**src/rtl/adder_arbiter.sv**
```systemverilog
// Two-port round-robin front end for a shared, externally pipelined adder.
// Results return on the requesting port in acceptance order; supports flush.
module adder_arbiter #(
  parameter int WIDTH1 = 4,
  parameter int WIDTH2 = 4,
  parameter int LAT = 2,
  localparam int W = WIDTH1 + WIDTH2
) (
  input  logic              clk,
  input  logic              aclr_n,
  input  logic              req0_valid,
  output logic              req0_ready,
  input  logic [W-1:0]      req0_a,
  input  logic [W-1:0]      req0_b,
  input  logic              req1_valid,
  output logic              req1_ready,
  input  logic [W-1:0]      req1_a,
  input  logic [W-1:0]      req1_b,
  output logic              res0_valid,
  output logic [W-1:0]      res0_data,
  output logic              res1_valid,
  output logic [W-1:0]      res1_data,
  input  logic              flush_req,
  output logic              flush_done,
  output logic [WIDTH1-1:0] add_l1,
  output logic [WIDTH1-1:0] add_l2,
  output logic [WIDTH2-1:0] add_l3,
  output logic [WIDTH2-1:0] add_l4,
  output logic              add_aclr,
  input  logic [W-1:0]      add_sum,
  output logic              busy
);

  localparam logic [1:0] RUN   = 2'd0;
  localparam logic [1:0] DRAIN = 2'd1;
  localparam logic [1:0] CLEAR = 2'd2;

  logic [1:0]   state;
  logic         prio;
  logic [LAT:0] tv;
  logic [LAT:0] tp;
  logic         run;
  logic         g0;
  logic         g1;
  logic         acc0;
  logic         acc1;
  logic         acc;
  logic [W-1:0] sa;
  logic [W-1:0] sb;

  // prio names the port that wins when both request
  assign run  = (state == RUN);
  assign g0   = req0_valid & (~req1_valid | ~prio);
  assign g1   = req1_valid & (~req0_valid | prio);
  assign req0_ready = run & g0;
  assign req1_ready = run & g1;
  assign acc0 = req0_valid & req0_ready;
  assign acc1 = req1_valid & req1_ready;
  assign acc  = acc0 | acc1;
  assign sa   = acc1 ? req1_a : req0_a;
  assign sb   = acc1 ? req1_b : req0_b;

  assign busy     = ~run | (|tv);
  assign add_aclr = ~aclr_n | (state == CLEAR);

  always_ff @(posedge clk or negedge aclr_n) begin
    if (!aclr_n) begin
      state      <= RUN;
      prio       <= 1'b0;
      tv         <= '0;
      tp         <= '0;
      res0_valid <= 1'b0;
      res1_valid <= 1'b0;
      res0_data  <= '0;
      res1_data  <= '0;
      add_l1     <= '0;
      add_l2     <= '0;
      add_l3     <= '0;
      add_l4     <= '0;
      flush_done <= 1'b0;
    end else begin
      tv <= {tv[LAT-1:0], acc};
      tp <= {tp[LAT-1:0], acc1};
      if (acc) begin
        prio   <= ~acc1;
        add_l1 <= sa[WIDTH1-1:0];
        add_l2 <= sb[WIDTH1-1:0];
        add_l3 <= sa[W-1:WIDTH1];
        add_l4 <= sb[W-1:WIDTH1];
      end
      // tag leaving the pipe lines up with the adder output
      res0_valid <= tv[LAT] & ~tp[LAT];
      res1_valid <= tv[LAT] & tp[LAT];
      if (tv[LAT] & ~tp[LAT]) res0_data <= add_sum;
      if (tv[LAT] & tp[LAT])  res1_data <= add_sum;
      flush_done <= (state == CLEAR);
      unique case (state)
        RUN:     if (flush_req) state <= DRAIN;
        DRAIN:   if (~|tv) state <= CLEAR;
        CLEAR:   state <= RUN;
        default: state <= RUN;
      endcase
    end
  end

endmodule
```
**config.mk**
```make
export PLATFORM = asap7
export DESIGN_NAME = adder_arbiter
export DESIGN_NICKNAME = d
export VERILOG_FILES = /design/src/rtl/adder_arbiter.sv
export SDC_FILE = /design/constraint.sdc
export NUM_CORES = 1
export LEC_CHECK = 0
export BUFFER_PORTS_ARGS = -buffer_cell BUFx2_ASAP7_75t_R
export CAP_MARGIN = 15
export CORE_MARGIN = 1.5
export CORE_UTILIZATION = 53
export CORNER = TC
export DETAILED_ROUTE_END_ITERATION = 6
export GPL_ROUTABILITY_DRIVEN = 0
export GPL_TIMING_DRIVEN = 0
export PLACE_DENSITY = 0.93
export SLEW_MARGIN = 15
export SYNTH_ARGS = -nofsm -noshare
export SYNTH_HDL_FRONTEND = slang
export SYNTH_SLANG_ARGS = --single-unit
```
**constraint.sdc**
```tcl
# times in ps, capacitances in fF
create_clock -name clk -period 590 [get_ports clk]
set_input_delay 118 -clock clk [delete_from_list [all_inputs] [get_ports clk]]
set_output_delay 118 -clock clk [all_outputs]
set_load 5 [all_outputs]
```
==> results.sh, run 1 <==
export IMPL_via_per_inst=5.77
export IMPL_synth_cell_type_count=22
export IMPL_multi_input_area_um2=10.9
export IMPL_dieArea_um2=116
export IMPL_critPathLaunchType="flip-flop"
export IMPL_cts_repair_resized=0
export IMPL_first_pass_iters=2
export IMPL_yosysSeqAreaShare_pct=52.0
export IMPL_worstMarginPinSlew_ps=194
export IMPL_die_width_um=10.8
export IMPL_drive_gt1_share_pct=35.9
export IMPL_max_slew_margin_rel_pct=39.5
export IMPL_cts_htree_levels=2
export IMPL_layout_common_cells="BUFx2 (93), INVx1 (77), DFFASRHQNx1 (44), TIEHIx1 (44), AND2x2 (23)"
export IMPL_yosys_warnings=1
export IMPL_syn_inst=232
export IMPL_leakagePower_nw=26.4
export IMPL_final_core_util_pct=72.2
export IMPL_root_buffer="BUFx2"
export IMPL_outcome="complete, no violations"
export IMPL_highest_layer="M5"
export IMPL_setup_viol=0
export IMPL_cts_hold_buf=0
export IMPL_cts_buffer_depth=2
export IMPL_start_util_pct=54.9
export IMPL_finalCriticalPeriod_ps=455
export IMPL_nets=410
export IMPL_synth_area_um2=32.0
export IMPL_via_count=2429
export IMPL_arrival_ps=337
export IMPL_fin_area_um2=42.1
export IMPL_fillers=301
export IMPL_min_path_type="flip-flop to flip-flop"
export IMPL_worstPathRequired_ps=472
export IMPL_cts_tree="done"
export IMPL_antenna_cells=0
export IMPL_numCtsBuffers=5
export IMPL_p_total_mw=0.463
export IMPL_crit_type="flip-flop to output pin"
export IMPL_final_common_cell="BUFx2"
export IMPL_grt_pass1_vias=2393
export IMPL_cap_violations=0
export IMPL_wl_per_cell_um=1.65
export IMPL_power_density_nw_per_um2=11000
export IMPL_portBuffers=83
export IMPL_core_area_um2=58.4
export IMPL_slew_violations=0
export IMPL_drt_iter0_markers=47
export IMPL_cts_setup_buffers=0
export IMPL_worstSetupStartpoint="state[1]"
export IMPL_cp_end_kind="output pin"
export IMPL_rsz0062_at_grt="no"
export IMPL_synthToLayoutAreaGrowth_pct=31.4
export IMPL_post_dp_cell_area_um2=41.6
export IMPL_rows=28
export IMPL_wl_m3_um=332
export IMPL_wl_m4_um=88
export IMPL_die_h_um=10.8
export IMPL_hold_depth=1
export IMPL_vdd_ir_drop_max_uv=3020
export IMPL_min_from="tp[1]"
export IMPL_grt_pass1_wl_um=1130
export IMPL_fin_tns_setup_ps=0
export IMPL_overflow=0
export IMPL_drcViolationCount=0
export IMPL_dpl_hpwl_um=559
export IMPL_grt_usage_pct=7.68
export IMPL_clk_latency_ps=55
export IMPL_grt_max_degree=46
export IMPL_regArea_um2=16.7
export IMPL_fin_skew_ps=7.10
export IMPL_syn_mean_instance_area_um2=0.138
export IMPL_ant_nets=0
export IMPL_max_freq_mhz=2200
export IMPL_path_max_fanout=10
export IMPL_netlist_top_cells_area="DFFASRHQNx1 (52%), INVx1 (11%), AOI221x1 (10%)"
export IMPL_yosysTopAreaCell="DFFASRHQNx1"
export IMPL_timing_final_hold_violations=0
export IMPL_drt_m2_wl_um=237
export IMPL_synth_seq_cells=44
export IMPL_r2r_start="state[1]"
export IMPL_netlist_area_leader_share_pct=52.0
export IMPL_whs_ps=42.3
export IMPL_fin_crit_sh_pct=77.0
export IMPL_clock_sinks=44
export IMPL_ff2ff_path_depth=5
export IMPL_io_pins=84
export IMPL_clk_pin_slew_ps=41
export IMPL_totalWireLength_um=695
[cell type report]
type                            count  area share (%)
Inverter                           79            8.34
Buffer                             10            2.25
Timing Repair Buffer               83            14.4
Multi-Input combinational cell     98            25.8
Clock buffer                        5           0.865
Sequential cell                    44            39.6
Clock inverter                      2           0.346
Tie cell                           44            4.57
Tap cell                           56            3.88
[worst max-delay path, cell delays in order, from the launching register on]
cell         delay, ps
DFFASRHQNx1         91
AND3x1              27
BUFx3               25
NAND2x1             44
BUFx3               44
INVx1               16
BUFx2               30
[metal layers]
layer  track usage [%]  up-vias
M3                15.3      178
M7                   0        -
M5                2.73        0
M2                15.9     1269
M4                3.74       40
M6                   0        0
M1                   -      942
[per-stage QoR]
stage          instances  setup slack, ps
5_1_grt              421              127
3_3_place_gp         414              160
3_5_place_dp         414              157
6_report             421              135
2_1_floorplan        275              208
4_1_cts              421              138
[cells by family after synthesis]
logic type | after synthesis | synth area share, %
buf+inv | 89 | 13.9
other cells | 1 | 0.136
simple gates | 61 | 17.6
flops | 44 | 52.0
compound gates | 37 | 16.3
[report_power, final]
part           internal, mW  total [mW]  switching [mW]
registers             0.145       0.169          0.0246
clock network        0.0101      0.0382          0.0280
logic                0.0981       0.256           0.158
total                 0.253       0.463           0.210
[sequential cells by signal, indices dropped and copies added (netlist names), 2 cells and up]
signal / count
tp: 3
res0_data: 8
add_l1: 4
add_l4: 4
add_l2: 4
res1_data: 8
state: 2
tv: 3
add_l3: 4
[cell usage after synthesis]
master,number
INVx4,1
BUFx4f,1
BUFx2,5
AOI221x1,16
AO21x1,15
AND3x1,12
INVx2,1
AND4x1,16
AND2x4,1
NOR2x1,2
OR2x2,1
BUFx3,2
OA21x2,3
BUFx6f,2
OR3x1,2
TIEHIx1,1
INVx1,77
AND2x2,23
NAND2x1,4
OAI21x1,2
OA211x2,1
DFFASRHQNx1,44
[worst paths after layout]
path | endpoint | slack (ps)
max | req1_ready | 135
max in group asynchronous | res1_data[7] | 455
min reg2reg | tp[2] | 42
max reg2reg | add_l4[0] | 320
min | tp[2] | 42
min in group asynchronous | res0_data[5] | 95
(Power assumes the default switching activity.)
==> inputs of run 2 (changes only) <==
--- a/config.mk
+++ b/config.mk
@@ -8,12 +8,12 @@
 export BUFFER_PORTS_ARGS = -buffer_cell BUFx2_ASAP7_75t_R
 export CAP_MARGIN = 15
 export CORE_MARGIN = 1.5
-export CORE_UTILIZATION = 53
+export CORE_UTILIZATION = 47
 export CORNER = TC
 export DETAILED_ROUTE_END_ITERATION = 6
 export GPL_ROUTABILITY_DRIVEN = 0
 export GPL_TIMING_DRIVEN = 0
-export PLACE_DENSITY = 0.93
+export PLACE_DENSITY = 0.88
 export SLEW_MARGIN = 15
 export SYNTH_ARGS = -nofsm -noshare
 export SYNTH_HDL_FRONTEND = slang
==> constraint.sdc (replaced) <==
# times in ps, capacitances in fF
create_clock -name clk -period 370 [get_ports clk]
set_input_delay 74 -clock clk [delete_from_list [all_inputs] [get_ports clk]]
set_output_delay 74 -clock clk [all_outputs]
set_load 5 [all_outputs]
==> run 2 against run 1 <==
Effect of this change: sequential power increased by 58%; non-clock buffer count increased by 2; critical path depth decreased by 1; combinational power increased by 64%; critical endpoint unchanged; largest power group unchanged; critical path type unchanged; global-route usage decreased by 0.86 points; total power increased by 63%; die area increased by 9.1%; core utilization decreased by 8.0 points; clock-buffer cell count increased by 2; setup slack got worse by 120 ps.
==> results.sh, run 2 (synthesized netlist as in run 1, its figures left out) <==
export IMPL_outcome="complete, no violations"
export IMPL_max_slew_margin_rel_pct=38.4
export IMPL_worstPathCellList="AND3x1 -> BUFx3 -> NAND2x2 -> INVx1 -> BUFx2"
export IMPL_cap_violations=0
export IMPL_layout_common_cells="BUFx2 (94), INVx1 (77), DFFASRHQNx1 (44), TIEHIx1 (44), AND2x2 (23)"
export IMPL_cpLargestDelayFamily="buffers and inverters"
export IMPL_core_area_um2=66.5
export IMPL_grt_pass1_wl_um=1110
export IMPL_critPathLaunchType="flip-flop"
export IMPL_multi_input_area_um2=11.0
export IMPL_synthToLayoutAreaGrowth_pct=33.1
export IMPL_comb_power_share_pct=55.4
export IMPL_totalWireLength_um=698
export IMPL_rows=30
export IMPL_crit_type="flip-flop to output pin"
export IMPL_grt_usage_pct=6.82
export IMPL_seqPwrFrac_pct=35.3
export IMPL_via_count=2440
export IMPL_die_width_um=11.3
export IMPL_cts_buffer_depth=2
export IMPL_power_density_nw_per_um2=17700
export IMPL_portBuffers=83
export IMPL_grt_pass1_vias=2397
export IMPL_die_h_um=11.3
export IMPL_drive_gt1_share_pct=36.8
export IMPL_path_depth=5
export IMPL_rsz0062_at_grt="no"
export IMPL_wl_m3_um=328
export IMPL_numCtsBuffers=5
export IMPL_cts_tree="done"
export IMPL_drt_iter0_markers=54
export IMPL_final_common_cell="BUFx2"
export IMPL_timing_final_hold_violations=0
export IMPL_cpPeakStageDelay_ps=72
export IMPL_setup_ws_ps=15.1
export IMPL_worstMarginPinSlew_ps=197
export IMPL_hold_depth=1
export IMPL_wl_per_cell_um=1.63
export IMPL_io_pins=84
export IMPL_root_buffer="BUFx2"
export IMPL_regArea_um2=16.7
export IMPL_cts_htree_levels=2
export IMPL_dieArea_um2=127
export IMPL_leakagePower_nw=26.9
export IMPL_ant_nets=0
export IMPL_drcViolationCount=0
export IMPL_setup_viol=0
export IMPL_ff2ff_path_depth=7
export IMPL_antenna_cells=0
export IMPL_largestRegisters="res0_data (8), res1_data (8)"
export IMPL_first_pass_iters=2
export IMPL_min_path_type="flip-flop to flip-flop"
export IMPL_crit_slowest_cell="DFFASRHQNx1"
export IMPL_clk_latency_ps=54
export IMPL_wl_m4_um=95
export IMPL_drt_m2_wl_um=249
export IMPL_nets=412
export IMPL_fin_skew_ps=5.85
export IMPL_overflow=0
export IMPL_start_util_pct=48.2
export IMPL_via_per_inst=5.71
export IMPL_post_place_ws_ps=24.9
export IMPL_finalCriticalPeriod_ps=355
export IMPL_worstPathRequired_ps=296
export IMPL_critPathBufInv=3
export IMPL_p_int_mw=0.420
export IMPL_r2r_slack_ps=108
export IMPL_pwr_share_clk_pct=9.2
export IMPL_arrival_ps=281
export IMPL_power_share_switching_pct=44.4
export IMPL_p_switching_mw=0.336
export IMPL_grt_max_degree=46
export IMPL_fillers=376
export IMPL_path_max_fanout=17
export IMPL_dpl_hpwl_um=563
export IMPL_vdd_ir_drop_max_uv=3620
export IMPL_cts_hold_buf=0
export IMPL_fin_crit_sh_pct=95.9
export IMPL_slew_violations=0
export IMPL_fin_tns_setup_ps=0
export IMPL_max_freq_mhz=2820
export IMPL_clk_pin_slew_ps=39
export IMPL_clock_sinks=44
export IMPL_cp_end_kind="output pin"
run 2: changes by cell type in the layout (fill, tap and decap cells not counted), sizes merged:
cell and delta:
INV -2, BUF +4
run 2: worst paths after layout:
| check | end | from |
|---|---|---|
| min in group asynchronous | res0_data[4] | aclr_n |
| max | req1_ready | state[1] |
| max in group asynchronous | prio | aclr_n |
| min | tp[2] | tp[1] |
| max reg2reg | add_l1[1] | state[1] |
| min reg2reg | tp[2] | tp[1] |
run 2: area by class of cell:
class                           count  share of cell area (%)
Buffer                              9                    2.02
Clock buffer                        7                    1.50
Inverter                           79                    8.24
Multi-Input combinational cell     98                    25.7
Sequential cell                    44                    39.1
Tap cell                           60                    4.10
Tie cell                           44                    4.51
Timing Repair Buffer               86                    14.8
run 2: timing repair:
| item | in CTS | in global routing |
|---|---|---|
| setup buffers | 2 | 1 |
| endpoints found under the setup margin | 1 | 1 |
| cloned | 0 | 0 |
| gates resized for setup | 2 | 0 |
| hold endpoints to repair | 0 | 0 |
run 2: power groups by stage:
| stage | logic, mW | clock network, mW | registers (mW) |
|---|---|---|---|
| 3_3_place_gp | 0.404 | 0 | 0.274 |
| 5_1_grt | 0.439 | 0.0746 | 0.270 |
| 4_1_cts | 0.422 | 0.0705 | 0.267 |
| 6_report | 0.419 | 0.0698 | 0.267 |
| 2_1_floorplan | 0.309 | 0 | 0.269 |
| 3_5_place_dp | 0.411 | 0 | 0.274 |
run 2: layer usage:
layer / track usage, % / vias to the layer above / part of all wire (%)
M3: 13.6 / 176 / 47
M5: 1.69 / 0 / 3.7
M4: 3.79 / 34 / 14
M1: - / 946 / -
M2: 14.3 / 1284 / 36
M6: 0 / 0 / 0
M7: 0 / - / 0
run 2: per-stage QoR:
step	instance area [um^2]	hold WS, ps	cells	power [mW]	utilization (%)
after global routing	42.7	41.4	427	0.784	64.2
after detailed placement	41.7	48.4	418	0.686	62.8
after global placement	41.7	47.2	418	0.678	62.8
after CTS	42.7	44.4	427	0.759	64.2
after floorplan	33.9	46.6	275	0.578	-
final	42.7	45.0	427	0.756	64.2
==> inputs of run 3 (changes only) <==
--- a/config.mk
+++ b/config.mk
@@ -7,12 +7,14 @@
 export LEC_CHECK = 0
 export BUFFER_PORTS_ARGS = -buffer_cell BUFx2_ASAP7_75t_R
 export CAP_MARGIN = 15
-export CORE_MARGIN = 1.5
+export CORE_MARGIN = 1
 export CORE_UTILIZATION = 47
 export CORNER = TC
+export CTS_CLUSTER_DIAMETER = 10
 export DETAILED_ROUTE_END_ITERATION = 6
 export GPL_ROUTABILITY_DRIVEN = 0
 export GPL_TIMING_DRIVEN = 0
+export MAX_ROUTING_LAYER = M5
 export PLACE_DENSITY = 0.88
 export SLEW_MARGIN = 15
 export SYNTH_ARGS = -nofsm -noshare
==> run 3 against run 2 <==
Effect of this change: critical path depth unchanged; core utilization increased by 0.11 points; global-route usage increased by 3.8 points; sequential power about the same; wire length decreased by 4.9%; cell area increased by 0.17%; setup slack improved by 1.4 ps; largest cell class unchanged.
==> results.sh, run 3 (synthesized netlist as in run 1, its figures left out) <==
export IMPL_outcome="complete, no violations"
export IMPL_crit_slowest_cell="DFFASRHQNx1"
export IMPL_drt_iter0_markers=30
export IMPL_antenna_cells=0
export IMPL_core_area_um2=66.5
export IMPL_synthToLayoutAreaGrowth_pct=33.3
export IMPL_worstMarginPinSlew_ps=199
export IMPL_drcViolationCount=0
export IMPL_grt_usage_pct=10.7
export IMPL_clk_pin_slew_ps=40
export IMPL_vdd_ir_drop_max_uv=3310
export IMPL_via_per_inst=5.60
export IMPL_hold_depth=1
export IMPL_min_from="tp[1]"
export IMPL_root_buffer="BUFx2"
export IMPL_first_pass_iters=3
export IMPL_r2r_start="state[1]"
export IMPL_setup_viol=0
export IMPL_worstPathCellList="AND3x1 -> BUFx3 -> NAND2x2 -> INVx1 -> BUFx2"
export IMPL_critPathBufInv=3
export IMPL_fin_skew_ps=6.19
export IMPL_numCtsBuffers=5
export IMPL_whs_ps=45.0
export IMPL_largestRegisters="res0_data (8), res1_data (8)"
export IMPL_rsz0062_at_grt="no"
export IMPL_layout_common_cells="BUFx2 (93), INVx1 (77), DFFASRHQNx1 (44), TIEHIx1 (44), AND2x2 (23)"
export IMPL_overflow=0
export IMPL_wl_per_cell_um=1.56
export IMPL_grt_max_degree=46
export IMPL_cts_tree="done"
export IMPL_leakagePower_nw=27.0
export IMPL_r2r_slack_ps=112
export IMPL_dpl_hpwl_um=523
export IMPL_totalWireLength_um=664
export IMPL_via_count=2392
export IMPL_p_total_mw=0.760
export IMPL_portBuffers=83
export IMPL_fin_crit_sh_pct=95.5
export IMPL_r2r_end="add_l3[2]"
export IMPL_crit_type="flip-flop to output pin"
export IMPL_worstSetupStartpoint="state[0]"
export IMPL_clk_latency_ps=54
export IMPL_timing_final_hold_violations=0
export IMPL_path_max_fanout=17
export IMPL_cpLargestDelayFamily="buffers and inverters"
export IMPL_dieArea_um2=105
export IMPL_cpPeakStageDelay_ps=69
export IMPL_io_pins=84
export IMPL_finalCriticalPeriod_ps=353
export IMPL_fillers=380
export IMPL_grt_pass1_vias=2419
export IMPL_max_freq_mhz=2830
export IMPL_ff2ff_path_depth=7
export IMPL_drive_gt1_share_pct=36.8
export IMPL_critPathLaunchType="flip-flop"
export IMPL_whs_endpoint="tp[2]"
export IMPL_die_width_um=10.3
export IMPL_ant_nets=0
export IMPL_worstPathRequired_ps=296
export IMPL_arrival_ps=279
export IMPL_cap_violations=0
export IMPL_final_common_cell="BUFx2"
export IMPL_rows=30
export IMPL_slew_violations=0
export IMPL_clock_sinks=44
export IMPL_power_density_nw_per_um2=17800
export IMPL_cts_hold_buf=0
export IMPL_fin_tns_setup_ps=0
export IMPL_cts_htree_levels=2
export IMPL_cp_end_kind="output pin"
export IMPL_nets=412
export IMPL_grt_pass1_wl_um=1070
export IMPL_start_util_pct=48.2
export IMPL_max_slew_margin_rel_pct=37.9
export IMPL_die_h_um=10.3
export IMPL_min_path_type="flip-flop to flip-flop"
export IMPL_cts_buffer_depth=2
[run 3: timing repair]
action                                  in CTS  in global routing
resized for setup                            2                  0
cloned                                       0                  0
endpoints found under the setup margin       1                  1
setup buffers                                2                  1
[run 3: how the worst max path moves through the flow]
stage | slack, ps | cells past startpoint | end
3_3_place_gp | 25 | 7 | req1_ready
5_1_grt | 6 | 5 | req1_ready
2_1_floorplan | 62 | 5 | req1_ready
6_report | 17 | 5 | req1_ready
3_5_place_dp | 23 | 7 | req1_ready
4_1_cts | 5 | 5 | req1_ready
[run 3: layer usage]
| layer | GRT usage, % | routed length [um] | vias up | part of all wire (%) |
|---|---|---|---|---|
| M5 | 2.32 | 26 | 0 | 3.9 |
| M3 | 16.7 | 325 | 156 | 49 |
| M1 | - | - | 946 | - |
| M2 | 17.5 | 234 | 1257 | 35 |
| M6 | - | 0 | 0 | 0 |
| M7 | - | 0 | - | 0 |
| M4 | 3.62 | 77 | 33 | 12 |
[run 3: cell type report]
type,count,area (um^2),share of cell area (%)
multi-input combinational,98,11.0,25.7
inverter,79,3.51,8.22
timing repair buffer,86,6.31,14.8
clock buffer,7,0.714,1.67
tap,60,1.75,4.09
sequential,44,16.7,39.0
buffer,9,0.860,2.01
tie,44,1.92,4.50
[run 3: metrics by stage]
stage	setup slack (ps)	util, %	instances	cell area [um^2]
detailed placement	23.4	62.8	418	41.7
CTS	4.65	64.3	427	42.7
finish	16.5	64.3	427	42.7
global placement	25.1	62.8	418	41.7
global route	6.08	64.3	427	42.7
floorplan	62.4	-	275	33.9
[run 3: power breakdown]
group	switching, mW	internal [mW]	total, mW
clock network	0.0419	0.0319	0.0739
registers	0.0362	0.231	0.267
logic	0.257	0.162	0.419
